==> config.mk <==
export PLATFORM = ihp-sg13g2
export DESIGN_NAME = approx_mul_error_monitor
export DESIGN_NICKNAME = d
export VERILOG_FILES = /design/src/rtl/approx_mul_error_monitor_pkg.sv /design/src/rtl/approx_mul_error_monitor_seq_shift_add_mul.sv /design/src/rtl/approx_mul_error_monitor.sv
export SDC_FILE = /design/constraint.sdc
export NUM_CORES = 1
export LEC_CHECK = 0
export BUFFER_PORTS_ARGS = -buffer_cell sg13g2_buf_2
export CORE_ASPECT_RATIO = 0.5
export CORE_MARGIN = 22
export CORE_UTILIZATION = 55
export DETAILED_ROUTE_END_ITERATION = 12
export PLACE_DENSITY = 0.78
export SLEW_MARGIN = 30
export SYNTH_ARGS = -nofsm -noshare
export SYNTH_HDL_FRONTEND = slang
export SYNTH_SLANG_ARGS = --single-unit
==> constraint.sdc <==
create_clock -name clk -period 3.4 [get_ports clk]
set_clock_uncertainty 0.05 [all_clocks]
set_input_delay 0.68 -clock clk [delete_from_list [all_inputs] [get_ports clk]]
set_output_delay 0.68 -clock clk [all_outputs]
set_load 0.05 [all_outputs]
==> src/rtl/approx_mul_error_monitor_pkg.sv <==
// Shared definitions for the approximate-multiplier error monitor:
// FSM state encoding and product/error width helpers.
package approx_mul_error_monitor_pkg;

    typedef enum logic [1:0] {
        ST_IDLE   = 2'd0,
        ST_MUL    = 2'd1,
        ST_UPDATE = 2'd2
    } state_e;

    function automatic int prod_w(input int width);
        return 2 * width;
    endfunction

    function automatic int err_w(input int width);
        return 2 * width + 1;
    endfunction

endpackage

==> src/rtl/approx_mul_error_monitor_seq_shift_add_mul.sv <==
// Exact unsigned multiplier: radix-2 shift-add, one multiplier bit per cycle, LSB first.
// A start pulse loads operands; done pulses for one cycle once prod holds the final product.
module seq_shift_add_mul #(
    parameter int WIDTH = 8
) (
    input  logic                 clk,
    input  logic                 rst,
    input  logic                 start,
    input  logic [WIDTH-1:0]     a,
    input  logic [WIDTH-1:0]     b,
    output logic                 done,
    output logic [2*WIDTH-1:0]   prod
);
    localparam int CW = $clog2(WIDTH + 1);

    logic [2*WIDTH-1:0] acc_q, acc_d;
    logic [2*WIDTH-1:0] mcand_q, mcand_d;
    logic [WIDTH-1:0]   mplier_q, mplier_d;
    logic [CW-1:0]      cnt_q, cnt_d;
    logic               busy_q, busy_d;
    logic               done_q, done_d;

    always_comb begin
        acc_d    = acc_q;
        mcand_d  = mcand_q;
        mplier_d = mplier_q;
        cnt_d    = cnt_q;
        busy_d   = busy_q;
        done_d   = 1'b0;
        if (start) begin
            acc_d    = '0;
            mcand_d  = {{WIDTH{1'b0}}, a};
            mplier_d = b;
            cnt_d    = CW'(WIDTH);
            busy_d   = 1'b1;
        end else if (busy_q) begin
            if (mplier_q[0]) begin
                acc_d = acc_q + mcand_q;
            end
            mcand_d  = mcand_q << 1;
            mplier_d = mplier_q >> 1;
            cnt_d    = cnt_q - CW'(1);
            if (cnt_q == CW'(1)) begin
                busy_d = 1'b0;
                done_d = 1'b1;
            end
        end
    end

    always_ff @(posedge clk) begin
        if (rst) begin
            acc_q    <= '0;
            mcand_q  <= '0;
            mplier_q <= '0;
            cnt_q    <= '0;
            busy_q   <= 1'b0;
            done_q   <= 1'b0;
        end else begin
            acc_q    <= acc_d;
            mcand_q  <= mcand_d;
            mplier_q <= mplier_d;
            cnt_q    <= cnt_d;
            busy_q   <= busy_d;
            done_q   <= done_d;
        end
    end

    assign done = done_q;
    assign prod = acc_q;

endmodule

==> src/rtl/approx_mul_error_monitor.sv <==
// Error monitor for an approximate multiplier: recomputes each exact product and
// keeps saturating statistics of the signed error exact - approx_p.
module approx_mul_error_monitor
    import approx_mul_error_monitor_pkg::*;
#(
    parameter int WIDTH = 8,
    parameter int ACC_W = 32,
    parameter int CNT_W = 16
) (
    input  logic                 clk,
    input  logic                 rst,
    input  logic                 clear,
    input  logic                 in_valid,
    output logic                 in_ready,
    input  logic [WIDTH-1:0]     a,
    input  logic [WIDTH-1:0]     b,
    input  logic [2*WIDTH-1:0]   approx_p,
    output logic                 res_valid,
    output logic [2*WIDTH:0]     res_err,
    output logic [CNT_W-1:0]     sample_count,
    output logic [CNT_W-1:0]     err_count,
    output logic [2*WIDTH-1:0]   max_abs_err,
    output logic [ACC_W-1:0]     sum_abs_err,
    output logic                 sat
);
    localparam int PROD_W = prod_w(WIDTH);
    localparam int ERR_W  = err_w(WIDTH);
    localparam int CW     = $clog2(WIDTH + 1);

    state_e              state_q, state_d;
    logic [CW-1:0]       cnt_q, cnt_d;
    logic [PROD_W-1:0]   approx_q, approx_d;
    logic                res_valid_q, res_valid_d;
    logic [ERR_W-1:0]    res_err_q, res_err_d;
    logic [CNT_W-1:0]    sample_count_q, sample_count_d;
    logic [CNT_W-1:0]    err_count_q, err_count_d;
    logic [PROD_W-1:0]   max_q, max_d;
    logic [ACC_W-1:0]    sum_q, sum_d;
    logic                sat_q, sat_d;

    logic                mul_start;
    logic                mul_done;
    logic [PROD_W-1:0]   mul_prod;
    logic [ERR_W-1:0]    err;
    logic [ERR_W-1:0]    neg_err;
    logic [PROD_W-1:0]   abs_err;
    logic [ACC_W:0]      sum_ext;

    assign in_ready  = (state_q == ST_IDLE);
    assign mul_start = in_ready && in_valid && !clear;

    seq_shift_add_mul #(.WIDTH(WIDTH)) u_mul (
        .clk   (clk),
        .rst   (rst),
        .start (mul_start),
        .a     (a),
        .b     (b),
        .done  (mul_done),
        .prod  (mul_prod)
    );

    always_comb begin
        err     = {1'b0, mul_prod} - {1'b0, approx_q};
        neg_err = -err;
        abs_err = err[ERR_W-1] ? neg_err[PROD_W-1:0] : err[PROD_W-1:0];
        sum_ext = {1'b0, sum_q} + (ACC_W + 1)'(abs_err);
    end

    always_comb begin
        state_d        = state_q;
        cnt_d          = cnt_q;
        approx_d       = approx_q;
        res_valid_d    = 1'b0;
        res_err_d      = res_err_q;
        sample_count_d = sample_count_q;
        err_count_d    = err_count_q;
        max_d          = max_q;
        sum_d          = sum_q;
        sat_d          = sat_q;
        if (clear) begin
            state_d        = ST_IDLE;
            res_err_d      = '0;
            sample_count_d = '0;
            err_count_d    = '0;
            max_d          = '0;
            sum_d          = '0;
            sat_d          = 1'b0;
        end else begin
            case (state_q)
                ST_IDLE: begin
                    if (in_valid) begin
                        state_d  = ST_MUL;
                        cnt_d    = CW'(WIDTH - 1);
                        approx_d = approx_p;
                    end
                end
                ST_MUL: begin
                    if (cnt_q == '0) begin
                        state_d = ST_UPDATE;
                    end else begin
                        cnt_d = cnt_q - CW'(1);
                    end
                end
                ST_UPDATE: begin
                    state_d = ST_IDLE;
                    // mul_done always coincides with UPDATE; it guards against a stale product
                    if (mul_done) begin
                        res_valid_d = 1'b1;
                        res_err_d   = err;
                        if (sample_count_q == '1) begin
                            sat_d = 1'b1;
                        end else begin
                            sample_count_d = sample_count_q + CNT_W'(1);
                        end
                        if (err != '0) begin
                            if (err_count_q == '1) begin
                                sat_d = 1'b1;
                            end else begin
                                err_count_d = err_count_q + CNT_W'(1);
                            end
                        end
                        if (abs_err > max_q) begin
                            max_d = abs_err;
                        end
                        if (sum_ext[ACC_W]) begin
                            sum_d = '1;
                            sat_d = 1'b1;
                        end else begin
                            sum_d = sum_ext[ACC_W-1:0];
                        end
                    end
                end
                default: state_d = ST_IDLE;
            endcase
        end
    end

    always_ff @(posedge clk) begin
        if (rst) begin
            state_q        <= ST_IDLE;
            cnt_q          <= '0;
            approx_q       <= '0;
            res_valid_q    <= 1'b0;
            res_err_q      <= '0;
            sample_count_q <= '0;
            err_count_q    <= '0;
            max_q          <= '0;
            sum_q          <= '0;
            sat_q          <= 1'b0;
        end else begin
            state_q        <= state_d;
            cnt_q          <= cnt_d;
            approx_q       <= approx_d;
            res_valid_q    <= res_valid_d;
            res_err_q      <= res_err_d;
            sample_count_q <= sample_count_d;
            err_count_q    <= err_count_d;
            max_q          <= max_d;
            sum_q          <= sum_d;
            sat_q          <= sat_d;
        end
    end

    assign res_valid    = res_valid_q;
    assign res_err      = res_err_q;
    assign sample_count = sample_count_q;
    assign err_count    = err_count_q;
    assign max_abs_err  = max_q;
    assign sum_abs_err  = sum_q;
    assign sat          = sat_q;

endmodule

==> results.sh, run 1 <==
export IMPL_rsz0062_at_grt="yes"
export IMPL_peakVddDrop_mv=10.4
export IMPL_io_buffer_count=135
export IMPL_place_ws_ns=-0.0930
export IMPL_synth_top_flop_cell="dfrbpq_1"
export IMPL_yosysSeqAreaShare=0.381
export IMPL_grt_pass1_vias=11300
export IMPL_start_util=0.566
export IMPL_crit_type="reg2reg"
export IMPL_wl_per_cell_um=24.1
export IMPL_utilization=0.705
export IMPL_max_clock_freq_mhz=300
export IMPL_area_growth_synth_to_final_pct=24.7
export IMPL_period_needed_ns=3.33
export IMPL_hold_viol=0
export IMPL_clock_path_buffers=3
export IMPL_yosys_warnings=1
export IMPL_wl_um=46800
export IMPL_hold_class="reg2reg"
export IMPL_ant_nets=0
export IMPL_drt_iter0_drc=669
export IMPL_htreeDepth=5
export IMPL_hold_buffers=0
export IMPL_grt_pass1_wl_um=71700
export IMPL_diodes=0
export IMPL_ys_ff_latch=167
export IMPL_place_area_mm2=0.0237
export IMPL_relSlewSlack=0.851
export IMPL_vias=11800
export IMPL_ys_top_cells_by_area="dfrbpq_1, nor2_1, xnor2_1, a21oi_1, nand2_1"
export IMPL_clkTransAtPathRegs_ns=0.02
export IMPL_power_w=0.00658
export IMPL_setup_viol=0
export IMPL_crit_fanout=5
export IMPL_violations="max-fanout violations"
export IMPL_power_density_mw_per_mm2=246
export IMPL_die_x_um=323
export IMPL_grt_usage=0.0998
export IMPL_final_max_slew_viol_count=0
export IMPL_drcViolationCount=0
export IMPL_postSynthCellCount=1511
export IMPL_setup_slack_ns=0.0666
export IMPL_clk_latency_ns=0.29
export IMPL_die_area_mm2=0.0594
export IMPL_leakagePower_nw=875
export IMPL_synth_common_cells="nor2_1, dfrbpq_1, nand2_1"
export IMPL_clock_sinks=167
export IMPL_numCtsBuffers=49
export IMPL_overflow=0
export IMPL_min_period_over_period=0.980
export IMPL_gp_congestion=0.498
export IMPL_dr_pass1_iters=5
export IMPL_dp_hpwl_um=35600
export IMPL_cap_viol_max_count=0
export IMPL_row_count=36
export IMPL_vias_per_cell=6.06
export IMPL_syn_area_mm2=0.0215
export IMPL_status="complete, but fails checks"
export IMPL_syn_area_per_cell_um2=14.2
export IMPL_fillCellCount=1780
export IMPL_arrival_ns=3.45
export IMPL_synth_top_area_frac=0.381
export IMPL_endpoint_kind="register"
export IMPL_antenna_found_initial=0
export IMPL_cts_tree="built"
export IMPL_drive_gt1_frac=0.162
export IMPL_die_h_um=184
export IMPL_io_pins=136
export IMPL_finalNetCount=1975
export IMPL_synth_largest_area_cell="dfrbpq_1"
export IMPL_grt_start_max_net_pins=17
export IMPL_cp_start_kind="register"
export IMPL_cts_root_buf="buf_16"
export IMPL_synth_cell_types=40
export IMPL_final_area_mm2=0.0268
export IMPL_fanout_violations=1
export IMPL_tightest_slew_ns=0.373
export IMPL_core_mm2=0.0380
export IMPL_crit_required_ns=3.52
export IMPL_holdWs_ns=0.246
export IMPL_yosysMostFrequentCell="nor2_1"
export IMPL_tap_cells=0
==> kinds of logic after synthesis <==
family,after synthesis,synth area share
mux,22,0.0186
other cells,1,0.000338
compound gates,278,0.134
flops,167,0.381
xor+xnor,118,0.0798
simple gates,760,0.317
buf+inv,165,0.0686
==> path summary, 6_finish.rpt <==
kind / startpoint / endpoint / slack, ns / cells after the start
hold reg to reg: res_err[12] / res_err[12] / 0.25 / 2
setup / recovery: u_mul.prod[1] / sum_abs_err[14] / 0.07 / 22
hold / removal: res_err[12] / res_err[12] / 0.25 / 2
setup reg to reg: u_mul.prod[1] / sum_abs_err[14] / 0.07 / 22
==> state kept, by name (all words and copies together), names as in the netlist <==
register and flops:
sample_count 16, res_valid 1, res_err 17, approx_q 16, u_mul.busy_q 1, u_mul.cnt_q 4, state_q 2, u_mul.mplier_q 8
cnt_q 4, sum_abs_err 32, err_count 16, max_abs_err 16, u_mul.prod 16, u_mul.done 1, u_mul.mcand_q 16, sat 1
==> layout make-up <==
type / count / area (um2) / area share
Clock buffer: 49 / 2220 / 0.0830
Clock inverter: 7 / 38.1 / 0.00142
Inverter: 43 / 234 / 0.00874
Multi-Input combinational cell: 1178 / 12000 / 0.450
Sequential cell: 167 / 8190 / 0.306
Tie cell: 167 / 1210 / 0.0453
Timing Repair Buffer: 333 / 2840 / 0.106
==> worst max-delay path, stage by stage, from the launching register on <==
cell	delay (ns)
dfrbpq_2	0.21
nand2b_1	0.08
a221oi_1	0.15
buf_2	0.12
o21ai_1	0.12
a21o_2	0.19
a21o_1	0.14
a221oi_1	0.21
nand4_1	0.15
buf_2	0.12
o21ai_1	0.14
xor2_1	0.21
buf_1	0.12
buf_1	0.07
nor3_1	0.04
or3_1	0.16
and4_1	0.11
nor4_2	0.19
a221oi_1	0.11
or2_2	0.20
buf_1	0.08
nor3_1	0.16
nor3_2	0.07
==> where the power goes <==
group          internal (W)  total [W]  switching (W)
clock network       0.00209    0.00287       0.000778
logic              0.000400   0.000990       0.000590
registers           0.00270    0.00272      0.0000200
==> through the flow <==
step	instances	TNS [ns]
after global placement	1830	0
final	1944	0
after floorplan	1677	0
after CTS	1892	0
after detailed placement	1830	-1.42
after global routing	1944	-3.31
==> metal layers <==
metal	wire, um	GRT usage
Metal4	2860	0.00387
Metal5	36	0
Metal2	25600	0.261
Metal3	18300	0.147
==> layout by cell type (no fill, tap or decap), types with 11 or more instances in the layout <==
master,synthesis,routed
nor2_1,209,202
a22oi_1,26,26
nor2b_1,28,23
a221oi_1,29,29
xnor2_1,76,76
dfrbpq_1,167,164
nand2_1,128,126
nor3_2,15,24
a21oi_2,12,22
buf_16,2,50
buf_1,81,169
o21ai_1,76,76
nor3_1,63,54
a21oi_1,110,100
nor2_2,10,17
nor4_1,22,18
inv_1,43,50
tiehi,1,167
mux2_1,22,22
a21o_1,23,22
and4_1,15,15
and2_1,60,58
buf_2,18,155
or2_1,21,20
and3_1,19,19
nand2b_1,42,40
nor2b_2,6,11
nand4_1,19,19
nand3_1,73,73
xor2_1,42,42
==> timing repair <==
item,CTS,global route
setup endpoints to repair,38,56
gates resized for setup,1,63
setup buffers,6,54
pin swaps,3,54
(Power assumes the default switching activity.)
==> run 2: changes to the inputs <==
--- a/config.mk
+++ b/config.mk
@@ -7,7 +7,7 @@
 export LEC_CHECK = 0
 export BUFFER_PORTS_ARGS = -buffer_cell sg13g2_buf_2
 export CORE_ASPECT_RATIO = 0.5
-export CORE_MARGIN = 22
+export CORE_MARGIN = 24
 export CORE_UTILIZATION = 55
 export DETAILED_ROUTE_END_ITERATION = 12
 export PLACE_DENSITY = 0.78
==> run 2 against run 1 <==
Effect of this change: the flow still finishes with violations (max-fanout violations); count of clock-buffer cells in the layout is the same; sequential power is essentially flat; core utilization shrank 0.15 points; global-route usage shrank 0.22 points; critical path type unchanged; largest cell class unchanged.
==> results.sh, run 2 (synthesis results as in run 1) <==
export IMPL_clkTransAtPathRegs_ns=0.02
export IMPL_die_area_mm2=0.0614
export IMPL_clk_latency_ns=0.29
export IMPL_clock_sinks=167
export IMPL_cp_start_kind="register"
export IMPL_grt_start_max_net_pins=17
export IMPL_core_mm2=0.0380
export IMPL_mostFrequentLayoutCells="nor2_1, tiehi, dfrbpq_1"
export IMPL_drcViolationCount=0
export IMPL_r2r_start="u_mul.prod[10]"
export IMPL_leakagePower_nw=879
export IMPL_start_util=0.565
export IMPL_wl_metal3_um=18400
export IMPL_htreeDepth=5
export IMPL_crit_start="u_mul.prod[10]"
export IMPL_rr_worst_depth=23
export IMPL_r2r_setup_slack_ns=0.07
export IMPL_wl_per_cell_um=24.5
export IMPL_wl_um=47400
export IMPL_setup_viol=0
export IMPL_hold_class="reg2reg"
export IMPL_cap_viol_max_count=0
export IMPL_vias=11700
export IMPL_violations="max-fanout violations"
export IMPL_final_max_slew_viol_count=0
export IMPL_numCtsBuffers=49
export IMPL_die_x_um=327
export IMPL_dr_pass1_iters=4
export IMPL_drt_iter0_drc=877
export IMPL_crit_type="reg2reg"
export IMPL_dp_hpwl_um=36000
export IMPL_holdWs_ns=0.243
export IMPL_arrival_ns=3.44
export IMPL_diodes=0
export IMPL_period_needed_ns=3.33
export IMPL_drive_gt1_frac=0.160
export IMPL_layout_commonest_cell="nor2_1"
export IMPL_grt_usage=0.0975
export IMPL_finalNetCount=1967
export IMPL_rsz0062_at_grt="yes"
export IMPL_worstHoldStart="res_err[11]"
export IMPL_io_buffer_count=135
export IMPL_grt_pass1_wl_um=73300
export IMPL_tightest_slew_ns=0.388
export IMPL_place_ws_ns=-0.193
export IMPL_endpoint="sum_abs_err[30]"
export IMPL_antenna_found_initial=0
export IMPL_hold_viol=0
export IMPL_overflow=0
export IMPL_clock_path_buffers=3
export IMPL_gp_congestion=0.512
export IMPL_crit_fanout=8
export IMPL_max_clock_freq_mhz=300
export IMPL_relSlewSlack=0.845
export IMPL_cts_tree="built"
export IMPL_status="complete, but fails checks"
export IMPL_endpoint_kind="register"
export IMPL_tap_cells=0
export IMPL_wl_metal4_um=2460
export IMPL_fanout_violations=1
export IMPL_min_period_over_period=0.980
export IMPL_power_density_mw_per_mm2=247
export IMPL_cts_root_buf="buf_16"
export IMPL_crit_required_ns=3.51
export IMPL_setup_slack_ns=0.0673
export IMPL_r2r_end="sum_abs_err[30]"
export IMPL_row_count=36
export IMPL_wl_metal2_um=26500
export IMPL_vias_per_cell=6.03
export IMPL_area_growth_synth_to_final_pct=24.7
export IMPL_grt_pass1_vias=11200
export IMPL_largest_reg_flops=32
export IMPL_peakVddDrop_mv=10.3
export IMPL_io_pins=136
export IMPL_ant_nets=0
export IMPL_die_h_um=188
run 2: cell count changes in the layout (fill, tap and decap cells not counted), moves of 4 or more:
cell | previous run | this run
a21oi_1 | 100 | 104
nor2_1 | 202 | 207
buf_1 | 169 | 151
nor2_2 | 17 | 12
buf_8 | 5 | 14
a21oi_2 | 22 | 18
run 2: how the worst min path moves through the flow:
stage | end | cells after the start
2_1_floorplan | u_mul.cnt_q[2] | 2
3_3_place_gp | sum_abs_err[28] | 2
3_5_place_dp | res_err[11] | 2
4_1_cts | res_err[11] | 2
5_1_grt | res_err[11] | 2
6_report | res_err[11] | 2
run 2: worst max-delay path: stages (launching register included):
cell and delay [ns]:
dfrbpq_1 0.24, xnor2_1 0.14, nand3_1 0.16, a21oi_1 0.11, nand2_1 0.15, a22oi_1 0.14, buf_2 0.13, buf_1 0.12
a22oi_1 0.14, xnor2_1 0.17, a22oi_1 0.18, and4_1 0.21, nor4_2 0.05, a221oi_1 0.15, buf_2 0.13, and4_1 0.18
nor4_2 0.05, buf_2 0.10, a21o_2 0.17, a21oi_2 0.10, buf_2 0.11, buf_8 0.08, a21oi_2 0.07, nor3_2 0.07
run 2: through the flow:
step                setup TNS [ns]  std cells  power, W  utilization  cell area [um2]
floorplan                        0       1677   0.00342            -            22700
global placement            -0.543       1821   0.00357        0.622            23600
detailed placement           -3.93       1821   0.00361        0.622            23600
CTS                              0       1893   0.00653        0.686            26100
global route                 -3.29       1936   0.00681        0.704            26800
finish                           0       1936   0.00661        0.704            26800
run 2: metal layers:
layer,global-route usage,part of all wire
Metal4,0.00324,0.052
Metal3,0.139,0.39
Metal2,0.261,0.56
Metal5,0,0.00046
run 2: power breakdown:
group	internal, W	switching (W)
registers	0.00270	0.0000212
logic	0.000405	0.000589
clock network	0.00209	0.000796
total	0.00520	0.00141
run 2: cell type report:
type                       instances  area, um2
clock buffer                      49       2220
tie                              167       1210
multi-input combinational       1178      12000
fill                            1793      11300
timing repair buffer             325       2890
sequential                       167       8180
inverter                          43        234
clock inverter                     7       38.1
run 2: what timing repair did:
item                                    4_1_cts  5_1_grt
endpoints found under the setup margin       39       56
gates cloned                                  0        0
resized for setup                             1       60
setup buffers                                16       43
pin swaps                                     9       45
hold buffers                                  0        0
==> run 3: changes to the inputs <==
--- a/config.mk
+++ b/config.mk
@@ -8,9 +8,9 @@
 export BUFFER_PORTS_ARGS = -buffer_cell sg13g2_buf_2
 export CORE_ASPECT_RATIO = 0.5
 export CORE_MARGIN = 24
-export CORE_UTILIZATION = 55
+export CORE_UTILIZATION = 45
 export DETAILED_ROUTE_END_ITERATION = 12
-export PLACE_DENSITY = 0.78
+export PLACE_DENSITY = 0.66
 export SLEW_MARGIN = 30
 export SYNTH_ARGS = -nofsm -noshare
 export SYNTH_HDL_FRONTEND = slang
==> run 3 against run 2 <==
Effect of this change: the run still ends with max-fanout violations unresolved; clock power about the same; combinational power shrank 7.6%; die area is 18% higher; total power decreased by 1.2%; cell count is 0.83% lower; non-clock buffer count down 16; global-route usage is 1.6 points lower; worst hold slack about the same; count of clock-buffer cells in the layout did not move; first-iteration DRC count down 34%; core utilization decreased by 14 points; design area down 1.1%; highest routed layer is now Metal4.
==> results.sh, run 3 (synthesis results as in run 1) <==
export IMPL_clkTransAtPathRegs_ns=0.02
export IMPL_pwr_share_seq=0.417
export IMPL_min_period_over_period=0.966
export IMPL_diodes=0
export IMPL_use_metal3=0.124
export IMPL_tap_cells=0
export IMPL_utilization=0.567
export IMPL_start_util=0.460
export IMPL_metal4_usage=0.000990
export IMPL_dr_pass1_iters=4
export IMPL_finalNetCount=1951
export IMPL_p_sw_w=0.00137
export IMPL_numCtsBuffers=49
export IMPL_status="complete, but fails checks"
export IMPL_hold_class="reg2reg"
export IMPL_area_growth_synth_to_final_pct=23.3
export IMPL_drcViolationCount=0
export IMPL_htreeDepth=5
export IMPL_antenna_found_initial=0
export IMPL_period_needed_ns=3.28
export IMPL_final_max_slew_viol_count=0
export IMPL_cap_viol_max_count=0
export IMPL_ant_nets=0
export IMPL_io_pins=136
export IMPL_max_clock_freq_mhz=304
export IMPL_clock_path_buffers=3
export IMPL_fanout_violations=1
export IMPL_cp_slowest_cell="a221oi_1"
export IMPL_grtUsagemetal2=0.210
export IMPL_die_x_um=357
export IMPL_clk_latency_ns=0.29
export IMPL_top_usage_layer="Metal2"
export IMPL_totalNegativeSetupSlack_ns=0
export IMPL_hold_viol=0
export IMPL_crit_path_max_incr_delay_ns=0.24
export IMPL_power_density_mw_per_mm2=247
export IMPL_grt_usage=0.0815
export IMPL_layout_commonest_cell="nor2_1"
export IMPL_mostFrequentLayoutCells="nor2_1, dfrbpq_1, tiehi"
export IMPL_dp_hpwl_um=36700
export IMPL_arrival_ns=3.40
export IMPL_crit_top_cell="a221oi_1"
export IMPL_path_cells="nand2b_1 > a221oi_1 > o21ai_1 > a21o_2 > a21o_1 > a221oi_1 > nand4_1 > buf_2 > buf_1 > o21ai_1 > xor2_1 > xnor2_1 > a21oi_2 > nand4_1 > a21oi_2 > nand3_1 > a221oi_1 > buf_4 > mux2_1 > nor2_2"
export IMPL_setup_slack_ns=0.116
export IMPL_crit_type="reg2reg"
export IMPL_crit_fanout=8
export IMPL_tightest_slew_ns=0.426
export IMPL_wl_um=46300
export IMPL_core_mm2=0.0467
export IMPL_fillCellCount=2634
export IMPL_relSlewSlack=0.830
export IMPL_leakagePower_nw=1400
export IMPL_cts_tree="built"
export IMPL_p_comb_frac=0.141
export IMPL_die_area_mm2=0.0722
export IMPL_wl_per_cell_um=24.1
export IMPL_grt_pass1_vias=10900
export IMPL_crit_required_ns=3.52
export IMPL_grt_pass1_wl_um=71600
export IMPL_cts_root_buf="buf_16"
export IMPL_rsz0062_at_grt="yes"
export IMPL_internal_power_w=0.00516
export IMPL_largest_reg_flops=32
export IMPL_drt_iter0_drc=583
export IMPL_row_count=40
export IMPL_gp_congestion=0.500
export IMPL_power_w=0.00653
export IMPL_r2r_setup_slack_ns=0.12
export IMPL_drive_gt1_frac=0.148
export IMPL_path_buf_inv=3
export IMPL_die_h_um=202
export IMPL_setup_viol=0
export IMPL_switching_share=0.209
export IMPL_critical_path_top_delay_family="compound AO/OA/AOI/OAI gates"
export IMPL_vias_per_cell=5.85
export IMPL_violations="max-fanout violations"
export IMPL_vias=11200
export IMPL_io_buffer_count=135
export IMPL_endpoint_kind="register"
export IMPL_peakVddDrop_mv=7.83
export IMPL_clock_sinks=167
export IMPL_grt_start_max_net_pins=17
export IMPL_pwr_share_clk=0.443
export IMPL_place_ws_ns=-0.0725
export IMPL_cp_start_kind="register"
export IMPL_overflow=0
export IMPL_holdWs_ns=0.243
run 3: changes by cell type in the layout (fill, tap and decap cells not counted), moves of 5 or more:
cell / previous run / this run
buf_8: 14 / 9
nor3_2: 23 / 16
nor3_1: 55 / 62
buf_1: 151 / 144
run 3: area by class of cell:
type                    instances  area, um2  area share
clock buffers                  49       2220      0.0840
inverters                      43        234     0.00884
tie cells                     167       1210      0.0458
repair buffers                309       2680       0.101
multi-input cells            1178      11900       0.450
flip-flops and latches        167       8180       0.309
clock inverters                 7       38.1     0.00144
run 3: layer usage:
layer / routed length [um] / vias to the layer above
Metal5: 0 / -
Metal3: 18900 / 310
Metal2: 25900 / 4994
Metal1: - / 5926
Metal4: 1580 / 0
run 3: through the flow:
stage | cells | instance area (um2)
3_5_place_dp | 1829 | 23700
4_1_cts | 1892 | 26000
2_1_floorplan | 1677 | 22700
6_report | 1920 | 26500
5_1_grt | 1920 | 26500
3_3_place_gp | 1829 | 23700
run 3: tightest hold or removal path: cells and delay by family (launching register included):
kind / cells / cell delay [ns]
flops: 1 / 0.17
compound gates: 1 / 0.05
simple gates: 1 / 0.03
run 3: timing repair:
item,4_1_cts,5_1_grt
pin swaps,4,38
endpoints found under the setup margin,16,56
setup buffers,7,28
hold buffers,0,0
gates resized for setup,1,35
run 3: power by group through the flow:
stage	clock (W)	sequential, W	combinational (W)
after floorplan	0	0.00273	0.000686
after CTS	0.00292	0.00272	0.000871
final	0.00289	0.00272	0.000919
after global placement	0	0.00274	0.000839
after detailed placement	0	0.00274	0.000862
after global routing	0.00301	0.00272	0.00101
run 3: worst paths after layout:
check | endpoint | startpoint | cells past startpoint
worst min-delay path | res_err[1] | res_err[1] | 2
worst min register to register | res_err[1] | res_err[1] | 2
worst max register to register | max_abs_err[6] | approx_q[1] | 20
worst max-delay path | max_abs_err[6] | approx_q[1] | 20
